Note: the PDK is modified. The flow below ran on IHP SG13G2 with a modified .lib file, in which the cells' delays, pin capacitances and power were randomly rescaled. The results are therefore not those of the original IHP SG13G2. The other PDK files (.lef, .gds, wire RC) are unchanged.

`src/rtl/seq_detect_ctrl.sv`:
```
`default_nettype none
// ============================================================================
// Module      : seq_detect_ctrl
// Description : Windowed, programmable serial pattern detector with a run
//               controller (config handshake, start/abort, done pulse).
//               SEQ_DETECT_OVERLAP_EN: when defined, overlapping matches count.
// Revision    : 1.0 - initial release
// ============================================================================
module seq_detect_ctrl #(
    parameter int               PAT_W       = 5,
    parameter logic [PAT_W-1:0] DEF_PATTERN = 5'b00110,
    parameter int               WIN_W       = 8,
    parameter int               CNT_W       = 8
) (
    input  logic             clk,
    input  logic             reset,
    input  logic             cfg_valid,
    output logic             cfg_ready,
    input  logic [PAT_W-1:0] cfg_pattern,
    input  logic [WIN_W-1:0] cfg_window,
    input  logic             start,
    input  logic             abort,
    input  logic             bit_valid,
    input  logic             w,
    output logic             busy,
    output logic             hit,
    output logic [CNT_W-1:0] match_count,
    output logic             done
);

    localparam int               FILL_W     = $clog2(PAT_W);
    localparam logic [FILL_W-1:0] C_FILL_MAX = FILL_W'(PAT_W - 1);

    typedef enum logic [1:0] {
        S_IDLE = 2'd0,
        S_RUN  = 2'd1,
        S_DONE = 2'd2
    } state_t;

    state_t             r_state,     w_state_nxt;
    logic [PAT_W-1:0]   r_pattern,   w_pattern_nxt;
    logic [WIN_W-1:0]   r_window,    w_window_nxt;
    logic [PAT_W-2:0]   r_history,   w_history_nxt;
    logic [FILL_W-1:0]  r_fill,      w_fill_nxt;
    logic [WIN_W-1:0]   r_remaining, w_remaining_nxt;
    logic [CNT_W-1:0]   r_count,     w_count_nxt;
    logic               r_hit,       w_hit_nxt;
    logic               r_done,      w_done_nxt;

    // Previous PAT_W-1 bits plus the current bit form the candidate word.
    logic [PAT_W-1:0]   w_shift;
    logic [WIN_W-1:0]   w_start_win;
    logic               w_match;

    assign w_shift     = {r_history, w};
    assign w_start_win = cfg_valid ? cfg_window : r_window;
    assign w_match     = bit_valid && (r_fill == C_FILL_MAX) && (w_shift == r_pattern);

    always_ff @(posedge clk or posedge reset) begin
        if (reset) begin
            r_state <= S_IDLE;
        end else begin
            r_state <= w_state_nxt;
        end
    end

    always_comb begin
        w_state_nxt     = r_state;
        w_pattern_nxt   = r_pattern;
        w_window_nxt    = r_window;
        w_history_nxt   = r_history;
        w_fill_nxt      = r_fill;
        w_remaining_nxt = r_remaining;
        w_count_nxt     = r_count;
        w_hit_nxt       = 1'b0;
        w_done_nxt      = 1'b0;

        case (r_state)
            S_IDLE: begin
                if (cfg_valid) begin
                    w_pattern_nxt = cfg_pattern;
                    w_window_nxt  = cfg_window;
                end
                if (start) begin
                    w_count_nxt     = '0;
                    w_history_nxt   = '0;
                    w_fill_nxt      = '0;
                    w_remaining_nxt = w_start_win;
                    if (w_start_win != '0) begin
                        w_state_nxt = S_RUN;
                    end else begin
                        // Empty window: finish without ever entering RUN.
                        w_state_nxt = S_DONE;
                        w_done_nxt  = 1'b1;
                    end
                end
            end

            S_RUN: begin
                if (abort) begin
                    w_state_nxt = S_IDLE;
                end else if (bit_valid) begin
                    w_history_nxt   = w_shift[PAT_W-2:0];
                    w_fill_nxt      = (r_fill == C_FILL_MAX) ? r_fill : r_fill + FILL_W'(1);
                    w_remaining_nxt = r_remaining - WIN_W'(1);
                    if (w_match) begin
                        w_hit_nxt   = 1'b1;
                        w_count_nxt = (r_count == '1) ? r_count : r_count + CNT_W'(1);
`ifdef SEQ_DETECT_OVERLAP_EN
`else
                        w_history_nxt = '0;
                        w_fill_nxt    = '0;
`endif
                    end
                    if (r_remaining == WIN_W'(1)) begin
                        w_state_nxt = S_DONE;
                        w_done_nxt  = 1'b1;
                    end
                end
            end

            S_DONE: begin
                w_state_nxt = S_IDLE;
            end

            default: begin
                w_state_nxt = S_IDLE;
            end
        endcase
    end

    always_ff @(posedge clk or posedge reset) begin
        if (reset) begin
            r_pattern   <= DEF_PATTERN;
            r_window    <= '0;
            r_history   <= '0;
            r_fill      <= '0;
            r_remaining <= '0;
            r_count     <= '0;
            r_hit       <= 1'b0;
            r_done      <= 1'b0;
        end else begin
            r_pattern   <= w_pattern_nxt;
            r_window    <= w_window_nxt;
            r_history   <= w_history_nxt;
            r_fill      <= w_fill_nxt;
            r_remaining <= w_remaining_nxt;
            r_count     <= w_count_nxt;
            r_hit       <= w_hit_nxt;
            r_done      <= w_done_nxt;
        end
    end

    assign cfg_ready   = (r_state == S_IDLE);
    assign busy        = (r_state == S_RUN);
    assign hit         = r_hit;
    assign done        = r_done;
    assign match_count = r_count;

endmodule
`default_nettype wire

```
`config.mk`:
```
export PLATFORM = ihp-sg13g2
export DESIGN_NAME = seq_detect_ctrl
export DESIGN_NICKNAME = d
export VERILOG_FILES = /design/src/rtl/seq_detect_ctrl.sv
export SDC_FILE = /design/constraint.sdc
export NUM_CORES = 1
export LEC_CHECK = 0
export BUFFER_PORTS_ARGS = -buffer_cell sg13g2_buf_4
export CAP_MARGIN = 20
export CORE_AREA = 24 24 113 116
export CTS_CLUSTER_DIAMETER = 120
export DETAILED_ROUTE_END_ITERATION = 7
export DIE_AREA = 0 0 137 140
export HOLD_SLACK_MARGIN = 0.08
export LIB_FILES = /design/modified/sg13g2_stdcell_typ_1p20V_25C.lib
export PLACE_DENSITY = 0.82
export SLEW_MARGIN = 15
export SYNTH_ARGS = -nofsm -noshare
export SYNTH_HDL_FRONTEND = slang
export SYNTH_SLANG_ARGS = --single-unit
```
`constraint.sdc`:
```
create_clock -name clk -period 2.4 [get_ports clk]
set_input_delay 0.36 -clock clk [delete_from_list [all_inputs] [get_ports clk]]
set_output_delay 0.36 -clock clk [all_outputs]
set_load 0.02 [all_outputs]
```
`ihp-sg13g2_excerpts/config.mk`:
```
# Excerpt of ihp-sg13g2/config.mk
# A value set with ?= is a default, which the design's own settings replace.
export DONT_USE_CELLS += \
sg13g2_lgcp_1 \
sg13g2_sighold \
sg13g2_slgcp_1 \
sg13g2_dfrbp_2
export IO_PLACER_V ?= Metal2
export IO_PLACER_H ?= Metal3
export MIN_ROUTING_LAYER    ?= Metal2
export MAX_ROUTING_LAYER    ?= Metal5
```
`ihp-sg13g2_excerpts/tech.lef`:
```
# Excerpt of ihp-sg13g2/lef/sg13g2_tech.lef
LAYER Metal2
  TYPE ROUTING ;
  DIRECTION VERTICAL ;
  PITCH 0.48 ;
  WIDTH 0.20 ;
END Metal2
LAYER Metal3
  TYPE ROUTING ;
  DIRECTION HORIZONTAL ;
  PITCH 0.42 ;
  WIDTH 0.20 ;
END Metal3
LAYER Metal4
  TYPE ROUTING ;
  DIRECTION VERTICAL ;
  PITCH 0.48 ;
  WIDTH 0.20 ;
END Metal4
LAYER Metal5
  TYPE ROUTING ;
  DIRECTION HORIZONTAL ;
  PITCH 0.42 ;
  WIDTH 0.20 ;
END Metal5
# Excerpt of ihp-sg13g2/lef/sg13g2_stdcell.lef
SITE CoreSite
  CLASS CORE ;
  SIZE 0.48 BY 3.78 ;
END CoreSite
```
`ihp-sg13g2_excerpts/setRC.tcl`:
```
# Excerpt of ihp-sg13g2/setRC.tcl
# kohm/um and pF/um, for estimates until the routed wires are extracted.
set_layer_rc -layer Metal2 -resistance 2.53519E-03 -capacitance 1.69121E-04
set_layer_rc -layer Metal3 -resistance 1.54329E-03 -capacitance 1.82832E-04
set_layer_rc -layer Metal4 -resistance 6.31424E-04 -capacitance 1.66454E-04
set_layer_rc -layer Metal5 -resistance 6.84051E-04 -capacitance 8.57431E-05
set_wire_rc -signal -resistance 2.07259E-03 -capacitance 1.73072E-04
set_wire_rc -clock -resistance 2.48603E-03 -capacitance 1.44812E-04
```
`ihp-sg13g2_excerpts/modified/cells.lib`:
```
/* Modified .lib (not the original IHP SG13G2 values) */
/* An excerpt, not the whole library; the values are the modified ones that the flow read. It holds,
   for a selection of cell families, the type with the most total area after synthesis (run 1). Some
   cells of the worst setup path after layout (run 1) are included. Delay tables are given for some
   arcs of that path, cut to the rows and columns near its slews and loads. The other tables are
   samples, cut to their first index points. Everything else is left out. */
/* /design/modified/sg13g2_stdcell_typ_1p20V_25C.lib (modified) */
library (sg13g2_stdcell_typ_1p20V_25C) {
  delay_model : table_lookup;
  capacitive_load_unit (1,pf);
  leakage_power_unit : "1pW";
  time_unit : "1ns";
  voltage_unit : "1V";
  nom_voltage : 1.2;
  power_lut_template (POWER_7x7ds1) {
    variable_1 : input_transition_time;
    variable_2 : total_output_net_capacitance;
  }
  lu_table_template (TIMING_DELAY_7x7ds1) {
    variable_1 : input_net_transition;
    variable_2 : total_output_net_capacitance;
  }
  power_lut_template (passive_POWER_7x1ds1) {
    variable_1 : input_transition_time;
  }
  cell (sg13g2_a21oi_1) {
    area : 9.072;
    cell_leakage_power : 99.595;
    pin (Y) {
      direction : "output";
      function : "!((A1*A2)+B1)";
      max_capacitance : 0.3;
      timing () {
        related_pin : "A1";
        timing_sense : negative_unate;
        timing_type : combinational;
        cell_rise (TIMING_DELAY_7x7ds1) {
          index_1 ("0.0186, 0.0966, 0.174");
          index_2 ("0.001, 0.0234, 0.039");
          values ( \
            "0.082562, 0.314517, 0.472975", \
            "0.12786, 0.371645, 0.530849", \
            "0.152656, 0.419676, 0.580906" \
          );
        }
      }
    }
    pin (A1) {
      direction : "input";
      capacitance : 0.00346601;
    }
    pin (A2) {
      direction : "input";
      capacitance : 0.00350691;
    }
    pin (B1) {
      direction : "input";
      capacitance : 0.00331003;
    }
  }
  cell (sg13g2_and2_1) {
    area : 9.072;
    cell_leakage_power : 199.535;
    pin (X) {
      direction : "output";
      function : "(A*B)";
      max_capacitance : 0.3;
      timing () {
        related_pin : "A";
        timing_sense : positive_unate;
        timing_type : combinational;
        cell_rise (TIMING_DELAY_7x7ds1) {
          index_1 ("0.0186, 0.0966, 0.174");
          index_2 ("0.001, 0.0234, 0.039");
          values ( \
            "0.0762421, 0.155344, 0.205603", \
            "0.11326, 0.193482, 0.243653", \
            "0.137553, 0.218724, 0.269155" \
          );
        }
      }
    }
    pin (A) {
      direction : "input";
      capacitance : 0.00325448;
    }
    pin (B) {
      direction : "input";
      capacitance : 0.00324623;
    }
  }
  cell (sg13g2_buf_2) {
    area : 9.072;
    cell_leakage_power : 157.944;
    pin (X) {
      direction : "output";
      function : "A";
      max_capacitance : 0.6;
      timing () {
        related_pin : "A";
        timing_sense : positive_unate;
        timing_type : combinational;
        cell_rise (TIMING_DELAY_7x7ds1) {
          index_1 ("0.0966, 0.174, 0.3294");
          index_2 ("0.001, 0.0468, 0.078");
          values ( \
            "0.146808, 0.258615, 0.327251", \
            "0.184841, 0.298974, 0.367714", \
            "0.239883, 0.360656, 0.428277" \
          );
        }
      }
    }
    pin (A) {
      direction : "input";
      capacitance : 0.00264545;
    }
  }
  cell (sg13g2_dfrbpq_1) {
    area : 48.9888;
    cell_leakage_power : 587.093;
    pin (Q) {
      direction : "output";
      function : "IQ";
      max_capacitance : 0.3;
      timing () {
        related_pin : "CLK";
        timing_sense : non_unate;
        timing_type : rising_edge;
        cell_fall (TIMING_DELAY_7x7ds1) {
          index_1 ("0.0186, 0.0966");
          index_2 ("0.0234, 0.039, 0.0648");
          values ( \
            "0.355501, 0.414343, 0.51146", \
            "0.41965, 0.478725, 0.575792" \
          );
        }
      }
    }
    pin (CLK) {
      direction : "input";
      capacitance : 0.00282507;
      internal_power () {
        rise_power (passive_POWER_7x1ds1) {
          index_1 ("0.0186, 0.0966");
          values ( \
            "0.00850604, 0.00820859" \
          );
        }
      }
    }
    pin (D) {
      direction : "input";
      capacitance : 0.00144801;
    }
    pin (RESET_B) {
      direction : "input";
      capacitance : 0.00518839;
    }
    ff (IQ,IQN) {
      clear : "RESET_B'";
      clocked_on : "CLK";
      next_state : "D";
    }
  }
  cell (sg13g2_inv_1) {
    area : 5.4432;
    cell_leakage_power : 87.5744;
    pin (Y) {
      direction : "output";
      function : "!(A)";
      max_capacitance : 0.3;
      timing () {
        related_pin : "A";
        timing_sense : negative_unate;
        timing_type : combinational;
        cell_rise (TIMING_DELAY_7x7ds1) {
          index_1 ("0.0966, 0.174");
          index_2 ("0.001, 0.0234, 0.039");
          values ( \
            "0.0613434, 0.196164, 0.265407", \
            "0.0761673, 0.247986, 0.325305" \
          );
        }
      }
    }
    pin (A) {
      direction : "input";
      capacitance : 0.00266673;
    }
  }
  cell (sg13g2_mux2_1) {
    area : 18.144;
    cell_leakage_power : 270.973;
    pin (X) {
      direction : "output";
      function : "(!S*A0)+(S*A1)";
      max_capacitance : 0.3;
      timing () {
        related_pin : "A0";
        timing_sense : positive_unate;
        timing_type : combinational;
        cell_rise (TIMING_DELAY_7x7ds1) {
          index_1 ("0.0186, 0.0966, 0.174");
          index_2 ("0.001, 0.0234");
          values ( \
            "0.102647, 0.1944", \
            "0.148788, 0.240974", \
            "0.180187, 0.273533" \
          );
        }
      }
      internal_power () {
        related_pin : "S";
        rise_power (POWER_7x7ds1) {
          index_1 ("0.0186, 0.0966, 0.174");
          index_2 ("0.001, 0.0234");
          values ( \
            "0.00644451, 0.00671473", \
            "0.00637966, 0.00663618", \
            "0.0063575, 0.00656376" \
          );
        }
      }
    }
    pin (A0) {
      direction : "input";
      capacitance : 0.00392058;
    }
    pin (A1) {
      direction : "input";
      capacitance : 0.0040673;
    }
    pin (S) {
      direction : "input";
      capacitance : 0.00712094;
    }
  }
  cell (sg13g2_nand2_1) {
    area : 7.2576;
    cell_leakage_power : 84.4954;
    pin (Y) {
      direction : "output";
      function : "!(A*B)";
      max_capacitance : 0.3;
    }
    pin (A) {
      direction : "input";
      capacitance : 0.00308795;
    }
    pin (B) {
      direction : "input";
      capacitance : 0.00318659;
    }
  }
  cell (sg13g2_nand2b_2) {
    area : 14.5152;
    pin (Y) {
      direction : "output";
      function : "!(!A_N*B)";
      max_capacitance : 0.6;
      timing () {
        related_pin : "A_N";
        timing_sense : positive_unate;
        timing_type : combinational;
        cell_fall (TIMING_DELAY_7x7ds1) {
          index_1 ("0.0966, 0.174");
          index_2 ("0.001, 0.0468");
          values ( \
            "0.172566, 0.31955", \
            "0.20944, 0.358233" \
          );
        }
      }
    }
    pin (A_N) {
      direction : "input";
      capacitance : 0.00235366;
    }
    pin (B) {
      direction : "input";
      capacitance : 0.00600876;
    }
  }
  cell (sg13g2_nor2_1) {
    area : 7.2576;
    cell_leakage_power : 67.168;
    pin (Y) {
      direction : "output";
      function : "!(A+B)";
      max_capacitance : 0.3;
      timing () {
        related_pin : "A";
        timing_sense : negative_unate;
        timing_type : combinational;
        cell_rise (TIMING_DELAY_7x7ds1) {
          index_1 ("0.0186, 0.0966");
          index_2 ("0.001, 0.0234");
          values ( \
            "0.0448843, 0.185021", \
            "0.0702033, 0.218323" \
          );
        }
      }
    }
    pin (A) {
      direction : "input";
      capacitance : 0.00319271;
    }
    pin (B) {
      direction : "input";
      capacitance : 0.00306501;
    }
  }
  cell (sg13g2_o21ai_1) {
    area : 9.072;
    cell_leakage_power : 117.775;
    pin (Y) {
      direction : "output";
      function : "!((A1+A2)*B1)";
      max_capacitance : 0.3;
      timing () {
        related_pin : "A1";
        timing_sense : negative_unate;
        timing_type : combinational;
        cell_rise (TIMING_DELAY_7x7ds1) {
          index_1 ("0.0186, 0.0966, 0.174");
          index_2 ("0.001, 0.0234, 0.039");
          values ( \
            "0.0862255, 0.288479, 0.426969", \
            "0.122999, 0.330281, 0.469137", \
            "0.14691, 0.366057, 0.505421" \
          );
        }
      }
      internal_power () {
        related_pin : "B1";
        rise_power (POWER_7x7ds1) {
          index_1 ("0.0186, 0.0966, 0.174");
          index_2 ("0.001, 0.0234");
          values ( \
            "0.00131187, 0.00170969", \
            "0.00119306, 0.00152686", \
            "0.00130792, 0.0014148" \
          );
        }
      }
    }
    pin (A1) {
      direction : "input";
      capacitance : 0.00357384;
    }
    pin (A2) {
      direction : "input";
      capacitance : 0.00354104;
    }
    pin (B1) {
      direction : "input";
      capacitance : 0.00340221;
    }
  }
  cell (sg13g2_or3_1) {
    area : 12.7008;
    cell_leakage_power : 187.761;
    pin (X) {
      direction : "output";
      function : "(A+B+C)";
      max_capacitance : 0.3;
      timing () {
        related_pin : "A";
        timing_sense : positive_unate;
        timing_type : combinational;
        cell_rise (TIMING_DELAY_7x7ds1) {
          index_1 ("0.0186, 0.0966, 0.174");
          index_2 ("0.001, 0.0234, 0.039");
          values ( \
            "0.118138, 0.241921, 0.32191", \
            "0.192959, 0.317463, 0.397379", \
            "0.243827, 0.37033, 0.450176" \
          );
        }
      }
    }
    pin (A) {
      direction : "input";
      capacitance : 0.0035541;
    }
    pin (B) {
      direction : "input";
      capacitance : 0.00346285;
    }
    pin (C) {
      direction : "input";
      capacitance : 0.00329222;
    }
  }
  cell (sg13g2_xor2_1) {
    area : 14.5152;
    cell_leakage_power : 188.513;
    pin (X) {
      direction : "output";
      function : "(A^B)";
      max_capacitance : 0.3;
      timing () {
        related_pin : "A";
        timing_sense : non_unate;
        timing_type : combinational;
        cell_rise (TIMING_DELAY_7x7ds1) {
          index_1 ("0.0186, 0.0966, 0.174");
          index_2 ("0.001, 0.0234, 0.039");
          values ( \
            "0.0898511, 0.291721, 0.42998", \
            "0.13363, 0.342364, 0.481073", \
            "0.16042, 0.384994, 0.524865" \
          );
        }
      }
    }
    pin (A) {
      direction : "input";
      capacitance : 0.00545801;
    }
    pin (B) {
      direction : "input";
      capacitance : 0.00487883;
    }
  }
}
```
(results with the modified .lib)
### After elaboration in Yosys (flattened, before gate mapping)

Index checks and enable logic that the tools add are counted.
Widths: inputs -> output; s select.

| storage, ports and cells | value |
|---|---|
| output and inout bits | 12 |
| logic and storage cells | 73 |
| bits in registers | 40 |
| input bits | 20 |

| cells by class | value |
|---|---|
| multiplexer cells | 38 |
| equal/unequal tests | 13 |
| $add $sub $neg | 3 |
| reduce and logical (&&, ||, !) cells | 10 |

Operators by type and width:

| operator | count |
|---|---|
| $mux 8 | 9 |
| $pmux 8 s2 | 2 |
| $mux 4 | 4 |
| $mux 3 | 5 |
| $mux 2 | 5 |
| $mux 1 | 9 |
| $add 8x1->8 const B | 1 |
| $eq 8x1->1 const B | 1 |
| $eq 8x8->1 const B | 1 |
| $pmux 4 s2 | 1 |
| $reduce_bool 8->1 | 1 |
| $sub 8x1->8 const B | 1 |
| $ne 2x2->1 const B | 3 |
| $ne 3x3->1 const B | 2 |
| $pmux 3 s2 | 1 |
| $reduce_and 6->1 | 1 |
| $eq 5x5->1 | 1 |
| $reduce_and 5->1 | 1 |
| $ne 2x1->1 const B | 2 |
| $pmux 2 s2 | 1 |
| $reduce_and 4->1 | 1 |
| $add 3x1->3 const B | 1 |
| $eq 3x3->1 const B | 1 |
| $ne 3x2->1 const B | 1 |
| 7 further kinds | 8 |

### Longest topological paths before layout

Gate-level depths: netlist (run 1).

| logic depth | value |
|---|---|
| word-level depth | 7 |
| mapped depth | 7 |
| depth with buffers taken out | 6 |

### Least setup slack after synthesis (run 1)

No wires, ideal clock.

| timing | value |
|---|---|
| path kind | reg2reg |
| start point | reg r_count[0], in the netlist match_count[0] |
| end point | reg r_count[3], in the netlist match_count[3] |
| arrival | 1754 ps |
| cell stages (with the launch flop) | 6 |
| path buffers | 0 |
| clock period less this slack | 2006 ps |
| setup slack | 394 ps |
| data required time | 2148 ps |
| setup time | 252 ps |
| cell sequence | dfrbpq_1 nand4_1 or4_1 nand4_1 or3_1 a21oi_1 |

| between the ends | value |
|---|---|
| word-level cells in the longest chain between the ends | 6 |
| elaborated cells on any way between the ends | 9 |
| classes of those cells | add/sub: 1; eq/ne: 2; mux: 5; reduce/logical: 1 |

Ends and longest elaborated chain:

| element | line | text |
|---|---|---|
| start: declaration | 46 | `logic [CNT_W-1:0] r_count, w_count_nxt;` |
| start signal: assignment | 148 | `r_count <= w_count_nxt;` |
| $add 8x1->8 | 108 | `w_count_nxt = (r_count == '1) ? r_count : r_count + CNT_W'(1);` |
| $mux 8 | 108 |  |
| $mux 8 | 106 | `if (w_match) begin` |
| $mux 8 | 102 | `end else if (bit_valid) begin` |
| $mux 8 | 100 | `if (abort) begin` |
| $pmux 8 s2 | 78 | `case (r_state)` |

Parallel ways exist; a longest one is shown, timed or not. The select of a mux whose other input is x is not followed.
A chain may end at the register's enable or synchronous reset.

### Worst setup path in the final report (run 1)

| timing | value |
|---|---|
| start point | reg r_state[1] |
| end point | out busy |

| between the ends | value |
|---|---|
| word-level cells in the longest chain between the ends | 1 |

Ends and longest elaborated chain:

| element | line | text |
|---|---|---|
| start: declaration | 40 | `state_t r_state, w_state_nxt;` |
| start signal: assignment | 63 | `r_state <= w_state_nxt;` |
| $eq 2x1->1 | 155 | `assign busy = (r_state == S_RUN);` |
| end: declaration | 25 | `output logic busy,` |

No other way between the ends.

### Use of the excerpt's cells after synthesis (run 1)

Instances and area:

| cell type | count | area of all instances (µm²) |
|---|---|---|
| dfrbpq_1 | 40 | 1959.6 |
| mux2_1 | 16 | 290.3 |
| o21ai_1 | 28 | 254.0 |
| nand2_1 | 21 | 152.4 |
| nor2_1 | 15 | 108.9 |
| a21oi_1 | 9 | 81.6 |
| inv_1 | 15 | 81.6 |
| or3_1 | 4 | 50.8 |
| and2_1 | 5 | 45.4 |
| buf_2 | 5 | 45.4 |
| xor2_1 | 3 | 43.5 |
| other types (19) | 66 | 758.3 |
| total | 227 | 3871.9 |

### Cell delays on the worst setup path of the routed design (run 1)

With extracted wires. A load is pins plus wire; the timer also models wire resistance, so a delay can differ from the table's value at that load.

| start of the path | value |
|---|---|
| path kind | reg2out |
| clock arrival at the launching flip-flop | 0.3767 ns |

Arc by arc:

| cell type | pins | edges | wire delay to the input (ns) | slew at the input (ns) | fanout | load (pF) | arc delay (ns) |
|---|---|---|---|---|---|---|---|
| dfrbpq_1 | CLK -> Q | rise -> fall | 0.0000 | 0.0654 | 6 | 0.0304 | 0.4203 |
| nand2b_2 | A_N -> Y | fall -> fall | 0.0004 | 0.1679 | 5 | 0.0218 | 0.2738 |
| inv_1 | A -> Y | fall -> rise | 0.0002 | 0.1541 | 4 | 0.0202 | 0.2108 |
| buf_2 | A -> X | rise -> rise | 0.0004 | 0.1815 | 8 | 0.0422 | 0.2897 |
| buf_4 | A -> X | rise -> rise | 0.0012 | 0.1523 | 1 | 0.0229 | 0.2391 |

| end of the path | value |
|---|---|
| arrival | 1.8130 ns |
| data required time | 2.0400 ns |
| setup slack | 0.2270 ns |

(results with the modified .lib)
==> results of run 1 <==
[state kept, by name (all words and copies together), names as in the netlist]
name and flops:
r_remaining 8, r_fill 3, r_state 2, r_pattern 5, match_count 8, r_window 8
done 1, r_history 4, hit 1
[cells by family after synthesis]
kind of cell / after synthesis / synth area share [%]
and+or+nand+nor: 91 / 21.9
DFF: 40 / 50.6
muxes: 16 / 7.50
buffers and inverters: 26 / 5.39
xor gates and xnor gates: 5 / 1.87
AOI/OAI and AO/OA: 49 / 12.7
[cell usage after synthesis, drive strengths merged]
cell,instances,area [sq um]
or4,2,29.0
and3,1,12.7
inv,15,81.6
buf,11,127
a21o,5,63.5
a22oi,2,21.7
or2,1,9.07
nand4,4,43.5
nand3b,4,50.8
a221oi,3,43.5
xnor2,2,29.0
nand3,4,36.3
nor4,8,109
nor2,15,109
and2,5,45.4
nand2,21,152
or3,4,50.8
o21ai,28,254
nand2b,6,54.4
nor3,11,99.8
dfrbpq,40,1960
nor2b,5,45.4
a21oi,11,111
mux2,16,290
xor2,3,43.5
[stage by stage]
stage          hold slack [ns]  utilization (%)  total power [mW]  area (sq um)
6_report                 0.212             58.3              1.86          4500
2_1_floorplan            0.446                -              1.47          3870
4_1_cts                  0.206             58.2              1.87          4490
3_5_place_dp             0.476             56.5              1.64          4360
5_1_grt                  0.190             58.3              1.99          4500
3_3_place_gp             0.469             56.5              1.61          4360
[worst max-delay path by stage]
stage                     slack, ns             end      startpoint
final                          0.23            busy      r_state[1]
after global routing           0.03       r_fill[0]      r_state[0]
after CTS                      0.11            busy      r_state[0]
after detailed placement       0.14  r_remaining[2]           abort
after global placement         0.23  r_remaining[2]           abort
after floorplan                0.39  match_count[3]  match_count[0]
[critical path, cell delays in order, from the launching register on]
cell	delay, ns
dfrbpq_1	0.42
nand2b_2	0.27
inv_1	0.21
buf_2	0.29
buf_4	0.24
[layer usage]
| metal | vias up | track usage [%] | routed length [um] |
|---|---|---|---|
| Metal1 | 927 | - | - |
| Metal2 | 801 | 12.5 | 3300 |
| Metal3 | 39 | 8.18 | 3190 |
| Metal4 | 0 | 0.0237 | 186 |
| Metal5 | - | 0 | 0 |
[cell type report]
cell class,count,area (sq um),area share [%]
Timing Repair Buffer,53,619,13.7
Multi-Input combinational cell,161,1710,38.0
Inverter,15,81.6,1.81
Clock buffer,9,131,2.90
Sequential cell,40,1960,43.5
[power by group through the flow]
stage / Clock (mW) / Sequential [mW] / Combinational [mW]
finish: 0.233 / 1.07 / 0.561
global route: 0.264 / 1.09 / 0.637
CTS: 0.237 / 1.07 / 0.561
detailed placement: 0 / 1.08 / 0.558
global placement: 0 / 1.07 / 0.541
floorplan: 0 / 1.06 / 0.411
==> key figures, run 1 <==
Status
  • Status: finished, final reports clean

Pwr
  • Sw Share: 32.7%
  • P_sw: 0.609 mW
  • Peak VDD IR: 5.57 mV
  • Internal power: 1.25 mW
  • LEAKAGE: 239 nW
  • Combinational share of power: 30.2%
  • PwrDens: 413 nW/um^2
  • Reg power frac: 57.3%
  • Clock group share of total power: 12.5%

STA
  • Crit path time final: 2.17 ns
  • Fmax achieved: 0.460 GHz
  • Slack of the critical path: 0.227 ns
  • Pins Over Slew Limit: 0
  • Slew HR: 82.5%
  • Endpoints failing hold: 0
  • RSZ-0062 raised after global routing: no
  • Final setup violation count: 0
  • Period utilization: 90.5%
  • Clock skew: 0.00764 ns
  • Pin slew with the least headroom to its limit: 0.438 ns
  • Sum Neg Setup Slack: 0 ns
  • Pins over their fanout limit: 0

Setup path
  • R2R Path Start: r_state[0]
  • Flop2flop setup slack: 0.23 ns
  • CP Data Required Time: 2.04 ns
  • CP endpoint kind: output pin
  • CP Max Fanout: 8
  • Worst EP arrival: 1.81 ns
  • FF-to-FF path depth: 6
  • Setup Crit Path Kind: reg2out
  • Worst reg2reg endpoint: r_remaining[2]
  • Startpoint Class: register

Floorplan
  • Cell Rows: 23
  • Initial Utilization: 50.2%
  • TAP cells: 0
  • Placeable Area: 7720 sq um
  • IO Pins: 32
  • Die area: 19200 sq um
  • Die width: 137 um
  • Die Ht: 140 um

Finish
  • Most frequent cells in the layout: buf_4 (40), dfrbpq_1 (40), o21ai_1 (28)
  • Filler instances: 428
  • Fin nets: 300
  • Non-Filler Instances: 278
  • Layout area overhead: 16.2%
  • Antenna cells: 0
  • Share of layout cells above drive strength 1: 18.3%

Synthesis
  • Register area share after synthesis: 50.6%
  • Yosys reg bits: 40
  • Syn Inst Count: 227
  • Post-Syn Nets: 247
  • Synth Area per Inst: 17.1 sq um
  • YS warnings: 1
  • Synth unique cells: 30
  • Cell area after synthesis: 3870 sq um

Global routing
  • Initial antenna violation count: 0
  • First-pass GRT wire length: 11200 um
  • Total grt overflow: 0
  • Vias in the first global route: 1845
  • Pin count of the biggest net entering global routing: 9
  • Gr usage total: 5.04%

CTS
  • CTS tree: done
  • Root Buffer: buf_4
  • Clock Sinks: 40
  • Reg clk slew, reported paths: 0.07 ns
  • Hold_buf cts: 0
  • Post-CTS setup buffers: 0
  • Worst-Skew Late Latency: 0.38 ns
  • Num CTS Buffers: 9
  • Post_cts resized: 0
  • Clock tree buffer depth: 2
  • Maximum level of the CTS H-tree: 3

Worst hold path
  • Worst Hold Class: in2reg
  • Hold depth: 2
  • Hold endpoint: r_pattern[2]
  • Hold path start: cfg_pattern[2]

Drt
  • DRC viols: 0
  • Drt pass-1 iters: 4
  • DR vias/cell: 6.36
  • Total length of routed wires: 6680 um
  • Routed WL per cell: 24.0 um
  • Antenna Violating Nets Remaining: 0
  • Via count: 1767
  • Initial DRC count: 134

Place
  • Number of port buffers: 31
  • GPL Wtd Cong: 0.484
  • HPWL Detailed: 5380 um
  • Dpl ws: 0.145 ns
  • Placed cell count: 269

Flow run
  • Max-Cap Viols: 0
(Power assumes the default switching activity.)
==> inputs of run 2 (changes only) <==
--- a/config.mk
+++ b/config.mk
@@ -7,10 +7,10 @@
 export LEC_CHECK = 0
 export BUFFER_PORTS_ARGS = -buffer_cell sg13g2_buf_4
 export CAP_MARGIN = 20
-export CORE_AREA = 24 24 113 116
+export CORE_AREA = 30 30 119 122
 export CTS_CLUSTER_DIAMETER = 120
 export DETAILED_ROUTE_END_ITERATION = 7
-export DIE_AREA = 0 0 137 140
+export DIE_AREA = 0 0 149 152
 export HOLD_SLACK_MARGIN = 0.08
 export LIB_FILES = /design/modified/sg13g2_stdcell_typ_1p20V_25C.lib
 export PLACE_DENSITY = 0.82
==> constraint.sdc (replaced) <==
create_clock -name clk -period 2.7 [get_ports clk]
set_input_delay 0.405 -clock clk [delete_from_list [all_inputs] [get_ports clk]]
set_output_delay 0.405 -clock clk [all_outputs]
set_load 0.02 [all_outputs]
(results with the modified .lib)
==> key figures, run 2 (synthesis gave the netlist of run 1 again) <==
Floorplan
  • Die width: 149 um
  • Placeable Area: 8010 sq um
  • Die area: 22600 sq um
  • Cell Rows: 24
  • Die Ht: 152 um
  • IO Pins: 32
  • TAP cells: 0
  • Initial Utilization: 48.3%

CTS
  • Root Buffer: buf_4
  • Worst-Skew Late Latency: 0.39 ns
  • Clock tree buffer depth: 2
  • CTS tree: done
  • Post_cts resized: 0
  • Clock Sinks: 40
  • Num CTS Buffers: 9
  • Maximum level of the CTS H-tree: 3
  • Post-CTS setup buffers: 0
  • Hold_buf cts: 0
  • Reg clk slew, reported paths: 0.07 ns

STA
  • Slack of the critical path: 0.277 ns
  • Pins over their fanout limit: 0
  • Worst hold slack: 0.239 ns
  • Final setup violation count: 0
  • Sum Neg Setup Slack: 0 ns
  • Clock skew: 0.00740 ns
  • Slew HR: 83.8%
  • Endpoints failing hold: 0
  • Period utilization: 89.8%
  • Pins Over Slew Limit: 0
  • Fmax achieved: 0.413 GHz
  • Crit path time final: 2.42 ns
  • Pin slew with the least headroom to its limit: 0.406 ns
  • RSZ-0062 raised after global routing: no

Finish
  • Final instance area: 4490 sq um
  • Share of layout cells above drive strength 1: 16.6%
  • Utilization after layout: 56.1%
  • Non-Filler Instances: 277
  • Antenna cells: 0
  • Fin nets: 299
  • Most frequent cells in the layout: buf_4 (40), dfrbpq_1 (40), o21ai_1 (28)
  • Layout area overhead: 16.1%

Global routing
  • Pin count of the biggest net entering global routing: 9
  • Initial antenna violation count: 0
  • Gr usage total: 4.50%
  • Vias in the first global route: 1786
  • Total grt overflow: 0
  • First-pass GRT wire length: 11500 um

Place
  • HPWL Detailed: 5840 um
  • Placed Area: 4360 sq um
  • GPL Wtd Cong: 0.512
  • Placed cell count: 268
  • Dpl ws: 0.363 ns
  • Number of port buffers: 31

Pwr
  • Peak VDD IR: 7.65 mV
  • Power, Total: 1.66 mW
  • LEAKAGE: 264 nW
  • PwrDens: 369 nW/um^2

Setup path
  • CP Data Required Time: 2.30 ns
  • Worst reg2reg endpoint: r_history[1]
  • CP endpoint kind: output pin
  • CP cell instances: nand2b_1, inv_1, buf_1, buf_4
  • Worst EP arrival: 2.02 ns
  • FF-to-FF path depth: 5
  • Setup Crit Path Kind: reg2out
  • R2R Path Start: r_state[0]
  • Startpoint Class: register
  • Flop2flop setup slack: 0.39 ns
  • Crit path max-delay cell type: dfrbpq_1
  • CP Max Fanout: 7
  • CP peak stage delay: 0.44 ns

Drt
  • Initial DRC count: 104
  • DR vias/cell: 6.38
  • Length of routed Metal3 wiring: 3360 um
  • DRC viols: 0
  • Metal2 WL: 3680 um
  • Total length of routed wires: 7260 um
  • Routed WL per cell: 26.2 um
  • Via count: 1766
  • DR WL Metal4: 226 um
  • Antenna Violating Nets Remaining: 0
  • Drt pass-1 iters: 4

Worst hold path
  • Hold endpoint: r_pattern[1]
  • Hold depth: 2
  • Worst Hold Class: in2reg
  • Hold path start: cfg_pattern[1]

Status
  • Status: finished, final reports clean

Flow run
  • Max-Cap Viols: 0
run 2: cell types whose count changed in the layout (fill, tap and decap cells not counted):
cell,previous run,this run
buf_1,17,20
buf_2,5,0
buf_8,0,1
nand2b_1,5,6
nand2b_2,1,0
run 2: how the worst max path moves through the flow:
stage	from	endpoint	slack, ns	cells past startpoint
2_1_floorplan	reset	done	0.69	1
3_3_place_gp	abort	r_history[2]	0.52	6
3_5_place_dp	abort	r_history[3]	0.36	6
4_1_cts	r_state[0]	busy	0.25	4
5_1_grt	r_state[0]	busy	0.10	4
6_report	r_state[0]	busy	0.28	4
run 2: power breakdown:
group | internal [mW] | switching [mW] | total (mW)
registers | 0.831 | 0.124 | 0.955
logic | 0.197 | 0.299 | 0.495
clock network | 0.0800 | 0.126 | 0.207
run 2: critical path, delay by kind of cell (launching register included):
family        cells  cell delay, ns
flops             1            0.44
buf+inv           3            0.91
simple gates      1            0.27
run 2: final cells by class:
cell class              count  area (sq um)
repair buffers             52           619
inverters                  15          81.6
fillers                   433          3520
multi-input cells         161          1700
clock buffers               9           131
flip-flops and latches     40          1960
run 2: metal layers:
metal,GRT usage [%],vias up,part of all wire [%]
Metal5,0,-,0
Metal4,0,0,3.1
Metal3,7.45,45,46
Metal2,10.9,792,51
Metal1,-,929,-
==> inputs of run 3 (changes only) <==
--- a/config.mk
+++ b/config.mk
@@ -13,7 +13,7 @@
 export DIE_AREA = 0 0 149 152
 export HOLD_SLACK_MARGIN = 0.08
 export LIB_FILES = /design/modified/sg13g2_stdcell_typ_1p20V_25C.lib
-export PLACE_DENSITY = 0.82
+export PLACE_DENSITY = 0.85
 export SLEW_MARGIN = 15
 export SYNTH_ARGS = -nofsm -noshare
 export SYNTH_HDL_FRONTEND = slang
==> constraint.sdc (replaced) <==
create_clock -name clk -period 1.95 [get_ports clk]
set_input_delay 0.2925 -clock clk [delete_from_list [all_inputs] [get_ports clk]]
set_output_delay 0.2925 -clock clk [all_outputs]
set_load 0.02 [all_outputs]
(results with the modified .lib)
==> key figures, run 3 (synthesis gave the netlist of run 1 again) <==
Setup path
  • Critical Path Start: r_history[1]
  • Startpoint Class: register
  • WP buf/inv: 1
  • Worst EP arrival: 2.18 ns
  • CP endpoint: match_count[4]
  • CP peak stage delay: 0.37 ns
  • WP depth: 6
  • CP Max Fanout: 4
  • Flop2flop setup slack: -0.11 ns
  • FF-to-FF path depth: 6
  • R2R Path Start: r_history[1]
  • CP endpoint kind: register
  • Worst reg2reg endpoint: match_count[4]
  • Crit path max-delay cell type: dfrbpq_2
  • Setup Crit Path Kind: reg2reg
  • CP delay by family, top: compound AO/OA/AOI/OAI gates
  • CP Data Required Time: 2.07 ns
  • CP cell instances: xnor2_1, nor4_2, a21oi_2, buf_1, or3_1, a221oi_1

Worst hold path
  • Worst Hold Class: in2reg

Floorplan
  • Initial Utilization: 48.3%
  • TAP cells: 0
  • Placeable Area: 8010 sq um
  • IO Pins: 32
  • Cell Rows: 24
  • Die Ht: 152 um
  • Die width: 149 um
  • Die area: 22600 sq um

Finish
  • Antenna cells: 0
  • Most frequent cells in the layout: buf_1 (51), buf_4 (42), o21ai_1 (28), dfrbpq_1 (28), nand2_1 (21)
  • Non-Filler Instances: 322
  • Share of layout cells above drive strength 1: 24.8%
  • Utilization after layout: 62.0%
  • Layout area overhead: 28.3%
  • Fin nets: 337
  • Commonest non-fill, non-tap cell in the layout: buf_1

STA
  • Pin slew with the least headroom to its limit: 0.343 ns
  • Slew HR: 86.3%
  • Pins Over Slew Limit: 0
  • RSZ-0062 raised after global routing: yes
  • Endpoints failing hold: 0
  • Period utilization: 106%
  • Clock skew: 0.0141 ns
  • Pins over their fanout limit: 0
  • Slack of the critical path: -0.109 ns
  • Final setup violation count: 5
  • Crit path time final: 2.06 ns
  • Fmax achieved: 0.486 GHz

Pwr
  • Sw Share: 33.8%
  • Combinational share of power: 34.4%
  • Reg power frac: 52.3%
  • Peak VDD IR: 4.39 mV
  • LEAKAGE: 233 nW
  • Internal power: 1.66 mW
  • P_sw: 0.848 mW
  • Clock group share of total power: 13.3%
  • PwrDens: 505 nW/um^2

CTS
  • Clock tree buffer depth: 2
  • Root Buffer: buf_4
  • Worst-Skew Late Latency: 0.40 ns
  • Clock Sinks: 40
  • CTS tree: done
  • Num CTS Buffers: 9
  • Reg clk slew, reported paths: 0.08 ns
  • Maximum level of the CTS H-tree: 3

Drt
  • DRC viols: 0
  • Antenna Violating Nets Remaining: 0
  • Metal2 WL: 4330 um
  • DR vias/cell: 6.19
  • DR WL Metal4: 645 um
  • Via count: 1993
  • Initial DRC count: 112
  • Length of routed Metal3 wiring: 3400 um
  • Total length of routed wires: 8370 um
  • Drt pass-1 iters: 4
  • Routed WL per cell: 26.0 um

Global routing
  • Gr usage total: 4.91%
  • Vias in the first global route: 1937
  • First-pass GRT wire length: 12600 um
  • GRT Metal2 Usage: 13.0%
  • Total grt overflow: 0
  • Metal4 Track Usage GR: 0%
  • Global routing usage on Metal3: 7.19%
  • Initial antenna violation count: 0
  • Gr busiest metal: Metal2
  • Pin count of the biggest net entering global routing: 9

Status
  • Status: complete, but fails checks
  • Failing checks: setup timing

Place
  • GPL Wtd Cong: 0.498
  • Placed cell count: 284
  • HPWL Detailed: 6080 um
  • Number of port buffers: 31

Flow run
  • Max-Cap Viols: 0
[run 3: repair_timing]
| action | in CTS | in global routing |
|---|---|---|
| cloned | 0 | 0 |
| endpoints found under the setup margin | 15 | 19 |
| gates resized for setup | 14 | 16 |
| hold buffers | 0 | 0 |
| setup buffers | 10 | 13 |
| pin swaps | 9 | 17 |
[run 3: worst min-delay path by stage]
| stage | startpoint | slack (ns) | to | cells after the start |
|---|---|---|---|---|
| after global routing | cfg_pattern[2] | 0.09 | r_pattern[2] | 2 |
| after floorplan | abort | 0.38 | hit | 1 |
| after CTS | cfg_pattern[2] | 0.11 | r_pattern[2] | 2 |
| after detailed placement | r_window[6] | 0.48 | r_window[6] | 2 |
| final | cfg_pattern[2] | 0.12 | r_pattern[2] | 2 |
| after global placement | r_window[6] | 0.47 | r_window[6] | 2 |
[run 3: power by group through the flow]
stage	Clock, mW	Combinational (mW)	Sequential, mW
final	0.334	0.862	1.31
after global routing	0.378	0.948	1.33
after CTS	0.339	0.794	1.30
after detailed placement	0	0.739	1.32
after global placement	0	0.712	1.31
after floorplan	0	0.506	1.30
[run 3: layer usage]
layer   share of wire, %  up-vias
Metal3                41       91
Metal5                 0        -
Metal1                 -     1010
Metal4               7.7        0
Metal2                52      892
[run 3: per-stage QoR]
stage	power (mW)	hold slack, ns	instance area [sq um]	worst slack (ns)	setup TNS (ns)
finish	2.51	0.123	4970	-0.109	-0.302
global route	2.66	0.0940	4970	-0.290	-1.44
CTS	2.44	0.113	4820	-0.0182	-0.0289
detailed placement	2.06	0.484	4500	-0.0701	-0.279
global placement	2.02	0.467	4500	-0.00801	-0.00801
floorplan	1.81	0.380	3870	0.0378	0
[run 3: layout make-up]
class | instances | area, sq um
fill | 426 | 3050
sequential | 40 | 1980
multi-input combinational | 161 | 1750
timing repair buffer | 90 | 974
clock buffer | 16 | 181
inverter | 15 | 83.5
